==> src/rtl/wdt_pkg.sv <==
// Shared types for the multi-channel watchdog supervisor.
package wdt_pkg;

    typedef enum logic [1:0] {
        ST_IDLE  = 2'b00,
        ST_RUN   = 2'b01,
        ST_WAIT  = 2'b10,
        ST_ERROR = 2'b11
    } wdt_state_t;

endpackage

==> src/rtl/wdt_channel.sv <==
// One watchdog channel: arm on enable, count from the first kick, trip on a missed deadline.
module wdt_channel
    import wdt_pkg::*;
#(
    parameter int TW       = 16,
    parameter int WARN_CYC = 8,
    parameter bit STICKY   = 1'b1
) (
    input  logic          clk,
    input  logic          rst,
    input  logic          en,
    input  logic          kick,
    input  logic          clr,
    input  logic [TW-1:0] timeout_val,
    output wdt_state_t    state,
    output logic          warn,
    output logic          err_entry
);

    localparam logic [TW-1:0] WARN_LIM = TW'(WARN_CYC);

    wdt_state_t    state_q, state_d;
    logic [TW-1:0] count_q, count_d;

    always_ff @(posedge clk) begin
        if (rst) begin
            state_q <= ST_IDLE;
            count_q <= '0;
        end else begin
            state_q <= state_d;
            count_q <= count_d;
        end
    end

    // clr beats a dropped enable, which in turn never releases a latched error.
    always_comb begin
        state_d = state_q;
        count_d = count_q;
        if (clr) begin
            state_d = ST_IDLE;
        end else if (!en && state_q != ST_ERROR) begin
            state_d = ST_IDLE;
        end else begin
            case (state_q)
                ST_IDLE: state_d = ST_WAIT;
                ST_WAIT: begin
                    if (kick) begin
                        state_d = ST_RUN;
                        count_d = timeout_val;
                    end
                end
                ST_RUN: begin
                    if (kick) begin
                        count_d = timeout_val;
                    end else if (count_q == '0) begin
                        state_d = ST_ERROR;
                    end else begin
                        count_d = count_q - TW'(1);
                    end
                end
                ST_ERROR: begin
                    if (!STICKY) begin
                        state_d = en ? ST_WAIT : ST_IDLE;
                    end
                end
                default: state_d = ST_IDLE;
            endcase
        end
    end

    assign state     = state_q;
    assign warn      = (state_q == ST_RUN) && (count_q < WARN_LIM);
    assign err_entry = (state_q != ST_ERROR) && (state_d == ST_ERROR);

endmodule

==> src/rtl/wdt_supervisor.sv <==
// Multi-channel watchdog supervisor: per-channel FSMs plus a shared saturating fault counter.
module wdt_supervisor
    import wdt_pkg::*;
#(
    parameter int N_CH     = 4,
    parameter int TW       = 16,
    parameter int WARN_CYC = 8,
    parameter bit STICKY   = 1'b1,
    parameter int FCW      = 8
) (
    input  logic              clk,
    input  logic              rst,
    input  logic [N_CH-1:0]   en,
    input  logic [N_CH-1:0]   kick,
    input  logic [N_CH-1:0]   clr,
    input  logic [TW-1:0]     timeout_val,
    output logic [N_CH-1:0]   running,
    output logic [N_CH-1:0]   warn,
    output logic [N_CH-1:0]   error,
    output logic              any_error,
    output logic [FCW-1:0]    fault_cnt,
    output logic [2*N_CH-1:0] ch_state
);

    localparam int PCW = $clog2(N_CH + 1);
    localparam int SW  = ((FCW > PCW) ? FCW : PCW) + 1;

    logic [N_CH-1:0] err_entry;
    logic [PCW-1:0]  n_entries;
    logic [SW-1:0]   fault_sum;
    logic [FCW-1:0]  fault_d;

    for (genvar i = 0; i < N_CH; i++) begin : g_ch
        wdt_state_t st;

        wdt_channel #(
            .TW       (TW),
            .WARN_CYC (WARN_CYC),
            .STICKY   (STICKY)
        ) u_ch (
            .clk         (clk),
            .rst         (rst),
            .en          (en[i]),
            .kick        (kick[i]),
            .clr         (clr[i]),
            .timeout_val (timeout_val),
            .state       (st),
            .warn        (warn[i]),
            .err_entry   (err_entry[i])
        );

        assign running[i]         = (st == ST_RUN);
        assign error[i]           = (st == ST_ERROR);
        assign ch_state[2*i +: 2] = st;
    end

    always_comb begin
        n_entries = '0;
        for (int i = 0; i < N_CH; i++) begin
            n_entries = n_entries + PCW'(err_entry[i]);
        end
    end

    // Several channels can trip on one edge, so add the whole popcount before saturating.
    assign fault_sum = SW'(fault_cnt) + SW'(n_entries);
    assign fault_d   = (fault_sum > SW'({FCW{1'b1}})) ? {FCW{1'b1}} : fault_sum[FCW-1:0];

    always_ff @(posedge clk) begin
        if (rst) begin
            fault_cnt <= '0;
        end else begin
            fault_cnt <= fault_d;
        end
    end

    assign any_error = |error;

endmodule

==> config.mk <==
export PLATFORM = ihp-sg13g2
export DESIGN_NAME = wdt_supervisor
export DESIGN_NICKNAME = d
export VERILOG_FILES = /design/src/rtl/wdt_pkg.sv /design/src/rtl/wdt_channel.sv /design/src/rtl/wdt_supervisor.sv
export SDC_FILE = /design/constraint.sdc
export NUM_CORES = 1
export LEC_CHECK = 0
export ABC_AREA = 1
export BUFFER_PORTS_ARGS = -buffer_cell sg13g2_buf_4
export CAP_MARGIN = 40
export CORE_MARGIN = 35
export CORE_UTILIZATION = 40
export DETAILED_ROUTE_END_ITERATION = 6
export GPL_ROUTABILITY_DRIVEN = 0
export SYNTH_ARGS = -nofsm -noshare
export SYNTH_HDL_FRONTEND = slang
export SYNTH_SLANG_ARGS = --single-unit
==> constraint.sdc <==
create_clock -name clk -period 2.7 [get_ports clk]
set_input_delay 0.27 -clock clk [delete_from_list [all_inputs] [get_ports clk]]
set_output_delay 0.27 -clock clk [all_outputs]
set_load 0.01 [all_outputs]
==> results.md, run 1 <==
| Item | Value | Unit |
| --- | --- | --- |
| Hold buffer count at CTS | 0 | - |
| MaxCap Viol Count | 0 | - |
| Most used DFF post-synth | sg13g2_dfrbpq_1 | - |
| P&R area growth vs syn | 23.6 | % |
| First DRT Iteration DRCs | 242 | - |
| Die Footprint | 48800 | um^2 |
| Clock transition at path regs | 0.03 | ns |
| Sum of routed wire length over all layers | 20600 | um |
| Ports placed on the boundary | 59 | - |
| Residual antenna-violating net count after detailed routing | 0 | - |
| Combined flip-flop and latch cell area | 3920 | um^2 |
| Yosys warns | 1 | - |
| Gates resized, CTS repair | 0 | - |
| Worst min-delay path category | in2reg | - |
| Leading post-synthesis cells by cell area | sg13g2_dfrbpq_1 43%, sg13g2_a21oi_1 8.3%, sg13g2_o21ai_1 6.9% | - |
| Final-layout setup total negative slack | 0 | ns |
| Starting density of the core | 41.0 | % |
| P_leak | 731 | nW |
| Global router's overall resource usage | 5.67 | % |
| Maximum number of pins on one net before global-route repair | 17 | - |
| Cell area power density | 271 | nW/um^2 |
| Share of final-layout standard cells stronger than drive strength 1 | 11.3 | % |
| Critical path class | reg2reg | - |
| Detailed placer's ending HPWL | 16600 | um |
| Metal2 wire length | 10400 | um |
| CORE AREA | 22200 | um^2 |
| Arrival time at the worst endpoint | 2.30 | ns |
| Setup violations, final | 0 | - |
| Flops & latches, synth | 80 | - |
| Type of destination of the critical path | flop | - |
| Number of sinks on the clock net | 80 | - |
| Global-route wire length before repair | 31300 | um |
| Clock latency of the later-clocked register in the worst-skew pair | 0.30 | ns |
| Count of nets after finishing | 879 | - |
| Synthesized cell area | 9110 | um^2 |
| TritonCTS clock tree | built | - |
| Most frequent cell after synthesis | sg13g2_inv_1 | - |
| Area of placed instances | 10500 | um^2 |
| Chip width | 221 | um |
| Cts bufs inserted | 17 | - |
| # diodes | 0 | - |
| Run status | complete, but fails checks | - |
| Max-fanout violation count | 1 | - |
| Post-route DRC | 0 | - |
| Share of the synthesized area in the top cell type | 43.0 | % |
| Synthesized instance count | 692 | - |
| Routed vias/inst | 5.86 | - |
| Violations in the final reports | max-fanout violations | - |
| Deepest level of the CTS H-tree | 4 | - |
| Remaining global-route overflow | 0 | - |
| Startpoint types | flop | - |
| Via count of the routed design | 4967 | - |
| Largest buffer count on any clock path | 2 | - |
| Measured slew at the worst slew-check pin | 0.378 | ns |
| Vertical extent of the die | 221 | um |
| Sequential element share of the synthesized area | 43.0 | % |
| Number of buffer cells added on primary ports | 58 | - |
| Post-CTS setup-driven buffer insertion count | 0 | - |
| Detailed Routing Iterations Pass 1 | 4 | - |
| Routed wirelength normalized by instance count | 24.4 | um |
| Non-Filler Cell Area, Final | 11300 | um^2 |
| Worst Path Required | 2.87 | ns |
| Max rail drop VDD | 5270 | uV |
| Final hold violation count | 0 | - |
| Worst-path maximum fanout | 6 | - |
| Max Fclk | 468 | MHz |
| Average footprint of a synthesized cell | 13.2 | um^2 |
| Metal3 Routed Length | 9400 | um |
| Final clock skew | 0.00417 | ns |
| CTS Root Buffer Type | sg13g2_buf_8 | - |
| Commonest cells post-synth | 98 x sg13g2_inv_1, 85 x sg13g2_nand2_1, 83 x sg13g2_a21oi_1, 80 x sg13g2_dfrbpq_1, 79 x sg13g2_nor2_1 | - |
| # rows | 39 | - |
| Filler Cell Count | 1381 | - |
| Fin crit share | 79.1 | % |
| Metal4 routed WL | 777 | um |
| Number of distinct library cell variants in the gate-level netlist after synthesis | 33 | - |
| Crit path time final | 2.14 | ns |
| Unrepaired setup endpoints after global routing | no | - |
| Number of slew-limit violations in the final report | 0 | - |
| Cell taking the most area after synthesis | sg13g2_dfrbpq_1 | - |
| Via count of the first global-routing pass | 4849 | - |
| Worst slew margin | 84.9 | % |
| Multi-input combinational cell area | 4380 | um^2 |
| Number of antenna violations at the first check in global routing | 0 | - |
| Well tap count | 0 | - |
layout make-up:
| type | instances | area share, % |
|---|---|---|
| clock buffer | 17 | 6.65 |
| inverter | 100 | 4.86 |
| multi-input combinational | 478 | 38.9 |
| sequential | 80 | 34.8 |
| tie | 80 | 5.15 |
| timing repair buffer | 92 | 9.66 |
metrics by stage:
stage,total power [mW],setup WS [ns],hold WS (ns),instances,utilization (%)
2_1_floorplan,1.74,1.05,0.269,771,-
4_1_cts,3.08,0.582,0.106,847,50.7
5_1_grt,3.15,0.359,0.105,847,50.7
3_5_place_dp,1.80,0.588,0.289,830,47.3
6_report,3.06,0.564,0.124,847,50.7
3_3_place_gp,1.80,0.655,0.283,830,47.3
sequential cells by signal (all words and copies together), names as in the netlist:
| signal | count |
|---|---|
| fault_cnt | 8 |
| g_ch.u_ch.count_q | 64 |
| g_ch.u_ch.state | 8 |
power breakdown:
| group | internal (mW) | switching [mW] | total, mW |
|---|---|---|---|
| clock | 0.886 | 0.381 | 1.27 |
| sequential | 1.62 | 0.00576 | 1.62 |
| combinational | 0.0618 | 0.102 | 0.164 |
| total | 2.57 | 0.489 | 3.06 |
worst paths after layout:
check | start | end | slack, ns | cells after the start
max | g_ch[2].u_ch.count_q[0] | fault_cnt[0] | 0.56 | 14
max reg2reg | g_ch[2].u_ch.count_q[0] | fault_cnt[0] | 0.56 | 14
min | rst | g_ch[1].u_ch.count_q[15] | 0.12 | 2
min reg2reg | g_ch[2].u_ch.count_q[11] | g_ch[2].u_ch.count_q[11] | 0.29 | 2
kinds of logic (layout without fill, tap and decap cells):
family,after synthesis,after routing,share of synthesized area (%)
AO/OA/AOI/OAI,190,190,20.5
XOR/XNOR,9,9,1.43
buffers and inverters,133,209,8.84
flip-flops,80,80,43.0
other,1,80,0.0797
AND/OR/NAND/NOR,279,279,26.1
placed cells by master (no fill, tap or decap), types with 4 or more instances in the layout:
cell / n
sg13g2_xnor2_1: 8
sg13g2_nor4_1: 9
sg13g2_dfrbpq_1: 80
sg13g2_and3_1: 4
sg13g2_nor2_2: 6
sg13g2_a21o_1: 6
sg13g2_o21ai_1: 69
sg13g2_nor3_1: 15
sg13g2_a22oi_1: 13
sg13g2_buf_1: 34
sg13g2_nor2_1: 79
sg13g2_nand4_1: 6
sg13g2_nand2b_1: 16
sg13g2_nor3_2: 4
sg13g2_nand2_1: 85
sg13g2_inv_1: 98
sg13g2_nand3b_1: 6
sg13g2_a221oi_1: 17
sg13g2_buf_16: 16
sg13g2_tiehi: 80
sg13g2_nor2b_1: 9
sg13g2_a21oi_1: 83
sg13g2_nand3_1: 26
sg13g2_buf_4: 58
critical path: stages, from the launching register on:
cell and delay, ns:
sg13g2_dfrbpq_1 0.22, sg13g2_nor3_2 0.17, sg13g2_nand2_2 0.11, sg13g2_nor2_2 0.11
sg13g2_nand2_1 0.09, sg13g2_nor2_1 0.06, sg13g2_nand3_1 0.18, sg13g2_inv_1 0.11
sg13g2_a21oi_1 0.11, sg13g2_xnor2_1 0.10, sg13g2_nor2b_2 0.13, sg13g2_nor2b_2 0.05
sg13g2_nor4_1 0.12, sg13g2_nand4_1 0.32, sg13g2_a21oi_1 0.12
per-layer routing:
layer	part of all wire [%]	vias up	GRT usage (%)
Metal5	0	-	0
Metal4	3.8	0	0.0445
Metal3	46	153	9.51
Metal2	51	2213	13.5
Metal1	-	2601	-
(Power assumes the default switching activity.)
==> inputs of run 2 (changes only) <==
clock period = 2 ns   (was 2.7 ns; I/O delays follow)
==> run 2 against run 1 <==
Compared with the run above:
- the flow still finishes with violations (max-fanout violations)
- core utilization increased by 2.0 points
- non-clock buffer count increased by 42
- clock power increased by 35%
- fmax increased by 13%
- flip-flop and latch count unchanged
- critical endpoint is now fault_cnt[3]
- largest power group unchanged
==> results.md, run 2 (same netlist as run 1, synthesis figures left out) <==
| Item | Value | Unit |
| --- | --- | --- |
| Detailed placer's ending HPWL | 16800 | um |
| Final hold violation count | 0 | - |
| Count of nets after finishing | 921 | - |
| Metal3 Routed Length | 9250 | um |
| TritonCTS clock tree | built | - |
| Worst Reg-to-Reg Cells | 18 | - |
| Worst hold slack | 0.133 | ns |
| Metal4 routed WL | 769 | um |
| Sequential cell fraction of total power | 53.0 | % |
| Most frequent cells in the layout | 95 x sg13g2_inv_1, 80 x sg13g2_nand2_1, 80 x sg13g2_a21oi_1, 80 x sg13g2_tiehi, 72 x sg13g2_buf_1 | - |
| Sink of the worst hold path | g_ch[3].u_ch.count_q[1] | - |
| Detailed Routing Iterations Pass 1 | 4 | - |
| Worst min-delay path category | in2reg | - |
| CTS Root Buffer Type | sg13g2_buf_8 | - |
| Worst Path Required | 2.17 | ns |
| RR Startpoint | g_ch[2].u_ch.count_q[1] | - |
| R2R Setup Slk | 0.10 | ns |
| Clock transition at path regs | 0.03 | ns |
| Number of sinks on the clock net | 80 | - |
| Register containing the most flip-flops in the final layout | g_ch.u_ch.count_q | - |
| Maximum number of pins on one net before global-route repair | 17 | - |
| Chip width | 221 | um |
| Remaining global-route overflow | 0 | - |
| Cts bufs inserted | 17 | - |
| Run status | complete, but fails checks | - |
| Routed vias/inst | 5.71 | - |
| Global-route wire length before repair | 32400 | um |
| # rows | 39 | - |
| CORE AREA | 22200 | um^2 |
| Net Sw Frac | 16.0 | % |
| # diodes | 0 | - |
| Worst path cell trace | nor3_2 -> nand2_2 -> nor2_2 -> nand2_2 -> nor2_2 -> nand3_1 -> buf_1 -> buf_1 -> nand2_1 -> nand2_2 -> nor2_2 -> a21oi_2 -> nor2b_2 -> nor2b_2 -> nor4_2 -> nand4_1 -> buf_2 -> a21oi_1 | - |
| Worst slew margin | 89.2 | % |
| P&R area growth vs syn | 28.4 | % |
| First DRT Iteration DRCs | 233 | - |
| Count of buffering cells on the critical path with inverters included | 3 | - |
| Worst-path maximum fanout | 5 | - |
| Violations in the final reports | max-fanout violations | - |
| Switching pwr | 663 | uW |
| Sum of routed wire length over all layers | 21300 | um |
| Deepest level of the CTS H-tree | 4 | - |
| Setup violations, final | 0 | - |
| Arrival time at the worst endpoint | 2.06 | ns |
| Largest register FFs | 64 | - |
| Power consumption | 4.14 | mW |
| P_leak | 714 | nW |
| Max Fclk | 527 | MHz |
| Number of antenna violations at the first check in global routing | 0 | - |
| Residual antenna-violating net count after detailed routing | 0 | - |
| Count of cells along the worst hold path | 3 | - |
| Share of final-layout standard cells stronger than drive strength 1 | 15.0 | % |
| Via count of the routed design | 5078 | - |
| Top layer used by detailed routing | Metal4 | - |
| Post-route DRC | 0 | - |
| Well tap count | 0 | - |
| Cell area power density | 354 | nW/um^2 |
| Hold buffer count at CTS | 0 | - |
| Ports placed on the boundary | 59 | - |
| Type of destination of the critical path | flop | - |
| Crit path time final | 1.90 | ns |
| Startpoint types | flop | - |
| Die Footprint | 48800 | um^2 |
| R2R Path End | fault_cnt[3] | - |
| Unrepaired setup endpoints after global routing | yes | - |
| Metal2 wire length | 11300 | um |
| Via count of the first global-routing pass | 4954 | - |
| Part of the power in the clock network | 41.2 | % |
| Routed wirelength normalized by instance count | 24.0 | um |
| Global router's overall resource usage | 5.82 | % |
| Longest individual stage delay on the worst path | 0.20 | ns |
| Final clock skew | 0.00459 | ns |
| Number of buffer cells added on primary ports | 58 | - |
| Max rail drop VDD | 10900 | uV |
| Critical path class | reg2reg | - |
| Max-fanout violation count | 1 | - |
| Starting density of the core | 41.0 | % |
| MaxCap Viol Count | 0 | - |
| Cell internal pwr | 3.48 | mW |
| Number of slew-limit violations in the final report | 0 | - |
| Cell family with most CP delay | simple AND/OR/NAND/NOR gates | - |
| Fin crit share | 94.8 | % |
| Vertical extent of the die | 221 | um |
| Commonest non-fill, non-tap cell in the layout | sg13g2_inv_1 | - |
| Part of the total power dissipated in combinational logic | 5.7 | % |
| Worst min-delay path startpoint | timeout_val[1] | - |
| Clock latency of the later-clocked register in the worst-skew pair | 0.30 | ns |
| Largest buffer count on any clock path | 2 | - |
| Measured slew at the worst slew-check pin | 0.272 | ns |
| Cell with the largest stage delay on the worst path | sg13g2_dfrbpq_2 | - |
==> run 2: changes by cell type in the layout (fill, tap and decap cells not counted), moves of 5 or more <==
cell             before  now
sg13g2_buf_1         34   72
sg13g2_nor2_2         6   14
sg13g2_nand2_2        3    8
sg13g2_nor2_1        79   71
sg13g2_dfrbpq_1      80   70
sg13g2_nand2_1       85   80
sg13g2_dfrbpq_2       0   10
==> run 2: repair_timing <==
item / 4_1_cts / 5_1_grt
setup buffers: 1 / 29
setup endpoints to repair: 5 / 8
gates resized for setup: 0 / 34
pin swaps: 0 / 20
==> run 2: worst max-delay path by stage <==
stage / start / endpoint / slack [ns] / depth (start not counted)
floorplan: g_ch[2].u_ch.count_q[0] / fault_cnt[7] / 0.35 / 16
global placement: g_ch[2].u_ch.count_q[0] / fault_cnt[4] / 0.12 / 15
detailed placement: g_ch[2].u_ch.count_q[0] / fault_cnt[3] / 0.007 / 15
CTS: g_ch[1].u_ch.count_q[10] / fault_cnt[3] / 0.03 / 15
global route: g_ch[0].u_ch.count_q[5] / fault_cnt[2] / -0.07 / 16
finish: g_ch[2].u_ch.count_q[1] / fault_cnt[3] / 0.10 / 18
==> run 2: stage by stage <==
stage	util, %	worst slack (ns)	cells	area, um^2	TNS [ns]
after floorplan	-	0.350	771	9690	0
after global placement	47.8	0.121	843	10600	0
after detailed placement	47.8	0.00737	843	10600	0
after CTS	51.2	0.0261	861	11400	0
after global routing	52.7	-0.0689	889	11700	-0.349
final	52.7	0.103	889	11700	0
==> run 2: metal layers <==
metal	track usage, %	up-vias
Metal5	0	-
Metal4	0.116	0
Metal3	9.19	134
Metal2	14.5	2258
Metal1	-	2686
==> run 2: power groups by stage <==
| stage | Clock [mW] | Sequential (mW) | Combinational, mW |
|---|---|---|---|
| 2_1_floorplan | 0 | 2.21 | 0.132 |
| 3_3_place_gp | 0 | 2.21 | 0.219 |
| 3_5_place_dp | 0 | 2.21 | 0.221 |
| 4_1_cts | 1.75 | 2.19 | 0.223 |
| 5_1_grt | 1.80 | 2.20 | 0.267 |
| 6_report | 1.71 | 2.20 | 0.238 |
==> run 2: area by class of cell <==
class / count / area, um^2
Clock buffer: 17 / 749
Fill cell: 1332 / 10500
Inverter: 100 / 553
Multi-Input combinational cell: 478 / 4470
Sequential cell: 80 / 3940
Tie cell: 80 / 581
Timing Repair Buffer: 134 / 1410
==> run 2: worst register-to-register path: stages (launching register included) <==
cell and delay (ns):
sg13g2_dfrbpq_2 0.20, sg13g2_nor3_2 0.12, sg13g2_nand2_2 0.10, sg13g2_nor2_2 0.11, sg13g2_nand2_2 0.07, sg13g2_nor2_2 0.05, sg13g2_nand3_1 0.13, sg13g2_buf_1 0.10
sg13g2_buf_1 0.07, sg13g2_nand2_1 0.05, sg13g2_nand2_2 0.07, sg13g2_nor2_2 0.06, sg13g2_a21oi_2 0.04, sg13g2_nor2b_2 0.06, sg13g2_nor2b_2 0.06, sg13g2_nor4_2 0.11
sg13g2_nand4_1 0.16, sg13g2_buf_2 0.14, sg13g2_a21oi_1 0.07
==> inputs of run 3 (changes only) <==
ABC_AREA = not set   (was 1)
==> run 3 against run 2 <==
Compared with the run above:
- the flow still finishes with violations (max-fanout violations)
- flip-flop and latch count is the same
- cell count down 7.5%
- critical path depth down 8
- routed wire length up 2.5%
- clock-buffer cell count stayed put
- sequential power is essentially flat
- hold slack worse by 0.090 ns
- cell area up 0.67%
- register-to-register slack better by 0.08 ns
- largest power group unchanged
- highest routed layer unchanged
==> results.md, run 3 <==
| Item | Value | Unit |
| --- | --- | --- |
| Most frequent cells in the layout | 86 x sg13g2_o21ai_1, 84 x sg13g2_nor2_1, 80 x sg13g2_dfrbpq_1, 80 x sg13g2_tiehi, 60 x sg13g2_buf_4 | - |
| Worst min-delay path category | in2reg | - |
| Unrepaired setup endpoints after global routing | no | - |
| Combined flip-flop and latch cell area | 3920 | um^2 |
| MaxCap Viol Count | 0 | - |
| Clock latency of the later-clocked register in the worst-skew pair | 0.30 | ns |
| Most frequent cell after synthesis | sg13g2_o21ai_1 | - |
| # rows | 40 | - |
| Global-route wire length before repair | 33700 | um |
| Share of the synthesized area in the top cell type | 40.6 | % |
| Filler Cell Count | 1385 | - |
| Metal2 usage in global routing | 14.1 | % |
| Vertical extent of the die | 225 | um |
| Worst setup timing slack at the placement stage | 0.174 | ns |
| Routed wirelength normalized by instance count | 26.6 | um |
| Max-fanout violation count | 1 | - |
| Clock transition at path regs | 0.03 | ns |
| Leading post-synthesis cells by cell area | sg13g2_dfrbpq_1 41%, sg13g2_o21ai_1 8.1%, sg13g2_nor2_1 6.3% | - |
| Global routing usage on Metal4 | 0.0502 | % |
| Maximum number of pins on one net before global-route repair | 17 | - |
| Crit path time final | 1.82 | ns |
| Count of nets after finishing | 854 | - |
| Post-route DRC | 0 | - |
| Largest register FFs | 64 | - |
| Final clock skew | 0.00393 | ns |
| Synthesized instance count | 665 | - |
| Final hold violation count | 0 | - |
| Run status | complete, but fails checks | - |
| Worst path cell trace | nor4_2 -> and4_1 -> nand4_1 -> buf_4 -> o21ai_1 -> or3_1 -> nor2b_2 -> buf_1 -> and4_2 -> nor3_1 | - |
| Average footprint of a synthesized cell | 14.5 | um^2 |
| Critical path class | reg2reg | - |
| Violations in the final reports | max-fanout violations | - |
| Layer carrying the most global-route usage | Metal2 | - |
| Yosys warns | 1 | - |
| Deepest level of the CTS H-tree | 4 | - |
| Via count of the first global-routing pass | 5053 | - |
| Number of buffer cells added on primary ports | 58 | - |
| Share of final-layout standard cells stronger than drive strength 1 | 12.0 | % |
| Remaining global-route overflow | 0 | - |
| CP startpoint | g_ch[0].u_ch.count_q[9] | - |
| Number of antenna violations at the first check in global routing | 0 | - |
| Synthesized cell area | 9660 | um^2 |
| Longest individual stage delay on the worst path | 0.24 | ns |
| Metal3 Resource Use GR | 9.18 | % |
| Sum of routed wire length over all layers | 21900 | um |
| Arrival time at the worst endpoint | 1.99 | ns |
| Type of destination of the critical path | flop | - |
| R2R Path End | fault_cnt[1] | - |
| Cell taking the most area after synthesis | sg13g2_dfrbpq_1 | - |
| Final-layout setup total negative slack | 0 | ns |
| Starting density of the core | 41.2 | % |
| Via count of the routed design | 5192 | - |
| Largest buffer count on any clock path | 2 | - |
| Die Footprint | 50800 | um^2 |
| Commonest non-fill, non-tap cell in the layout | sg13g2_o21ai_1 | - |
| P&R area growth vs syn | 21.9 | % |
| Multi-input combinational cell area | 5090 | um^2 |
| Worst-path maximum fanout | 8 | - |
| Cell with the largest stage delay on the worst path | sg13g2_and4_1 | - |
| Commonest cells post-synth | 86 x sg13g2_o21ai_1, 84 x sg13g2_nor2_1, 80 x sg13g2_dfrbpq_1, 50 x sg13g2_a22oi_1, 46 x sg13g2_nand2_1 | - |
| RR Startpoint | g_ch[0].u_ch.count_q[9] | - |
| Setup violations, final | 0 | - |
| Fin crit share | 91.0 | % |
| Cts bufs inserted | 17 | - |
| Number of slew-limit violations in the final report | 0 | - |
| Worst slew margin | 85.7 | % |
| Most used DFF post-synth | sg13g2_dfrbpq_1 | - |
| Global router's overall resource usage | 5.70 | % |
| Cell area power density | 354 | nW/um^2 |
| CTS Root Buffer Type | sg13g2_buf_8 | - |
| Crit path to | fault_cnt[1] | - |
| Max Fclk | 549 | MHz |
| Chip width | 225 | um |
| Worst Path Required | 2.17 | ns |
| CORE AREA | 23400 | um^2 |
| Sequential element share of the synthesized area | 40.6 | % |
| TritonCTS clock tree | built | - |
| First DRT Iteration DRCs | 252 | - |
| P_leak | 794 | nW |
| Number of sinks on the clock net | 80 | - |
| Startpoint types | flop | - |
| Register containing the most flip-flops in the final layout | g_ch.u_ch.count_q | - |
| Routed vias/inst | 6.32 | - |
| Max rail drop VDD | 5670 | uV |
| Detailed placer's ending HPWL | 17200 | um |
| Measured slew at the worst slew-check pin | 0.358 | ns |
| Ports placed on the boundary | 59 | - |
| Well tap count | 0 | - |
| # diodes | 0 | - |
| Detailed Routing Iterations Pass 1 | 4 | - |
| R2R Setup Slk | 0.18 | ns |
| Flops & latches, synth | 80 | - |
| Residual antenna-violating net count after detailed routing | 0 | - |
| Number of distinct library cell variants in the gate-level netlist after synthesis | 35 | - |
| Worst setup slack after layout | 0.180 | ns |
| Worst Reg-to-Reg Cells | 10 | - |
run 3: per-stage QoR:
step                instances  utilization, %  total power, mW  hold WS [ns]  area [um^2]
detailed placement        804            47.0             2.46         0.300        11000
floorplan                 744               -             2.36         0.259        10200
global placement          804            47.0             2.45         0.300        11000
CTS                       821            50.2             4.19        0.0294        11800
finish                    822            50.2             4.17        0.0423        11800
global route              822            50.2             4.29        0.0224        11800
run 3: layout make-up:
| type | count | area share (%) |
|---|---|---|
| Multi-Input combinational cell | 501 | 43.2 |
| Sequential cell | 80 | 33.3 |
| Timing Repair Buffer | 118 | 11.0 |
| Clock buffer | 17 | 6.36 |
| Tie cell | 80 | 4.93 |
| Inverter | 26 | 1.20 |
run 3: worst min-delay path by stage:
stage | startpoint | to | cells after the start
final | clr[2] | g_ch[2].u_ch.state[0] | 2
after global routing | clr[2] | g_ch[2].u_ch.state[1] | 2
after CTS | clr[2] | g_ch[2].u_ch.state[1] | 2
after detailed placement | g_ch[3].u_ch.count_q[11] | g_ch[3].u_ch.count_q[11] | 2
after global placement | g_ch[3].u_ch.count_q[11] | g_ch[3].u_ch.count_q[11] | 2
after floorplan | clr[2] | g_ch[2].u_ch.state[0] | 1
run 3: repair_timing:
| action | in CTS | in global routing |
|---|---|---|
| setup endpoints to repair | 0 | 6 |
| setup buffers | 0 | 1 |
| hold buffers | 0 | 0 |
| gates resized for setup | 0 | 1 |
run 3: report_power, final:
group | switching [mW] | internal (mW)
clock | 0.527 | 1.20
combinational | 0.147 | 0.101
sequential | 0.0101 | 2.18
run 3: logic make-up after synthesis:
| logic type | after synthesis | synth area share (%) |
|---|---|---|
| AOI/OAI and AO/OA | 194 | 20.1 |
| xor gates and xnor gates | 4 | 0.601 |
| DFF | 80 | 40.6 |
| and+or+nand+nor | 273 | 26.3 |
| buffers and inverters | 83 | 6.70 |
| other | 1 | 0.0751 |
| muxes | 30 | 5.63 |
run 3: critical path: cells and delay by family (launching register included):
kind / cells / cell delay (ns)
DFF: 1 / 0.21
and+or+nand+nor: 7 / 1.17
AOI/OAI and AO/OA: 1 / 0.05
buffers and inverters: 2 / 0.28
run 3: per-layer routing:
layer   part of all wire (%)  wire, um
Metal2                    52     11300
Metal3                    45      9820
Metal4                   3.4       749
Metal5                     0         0
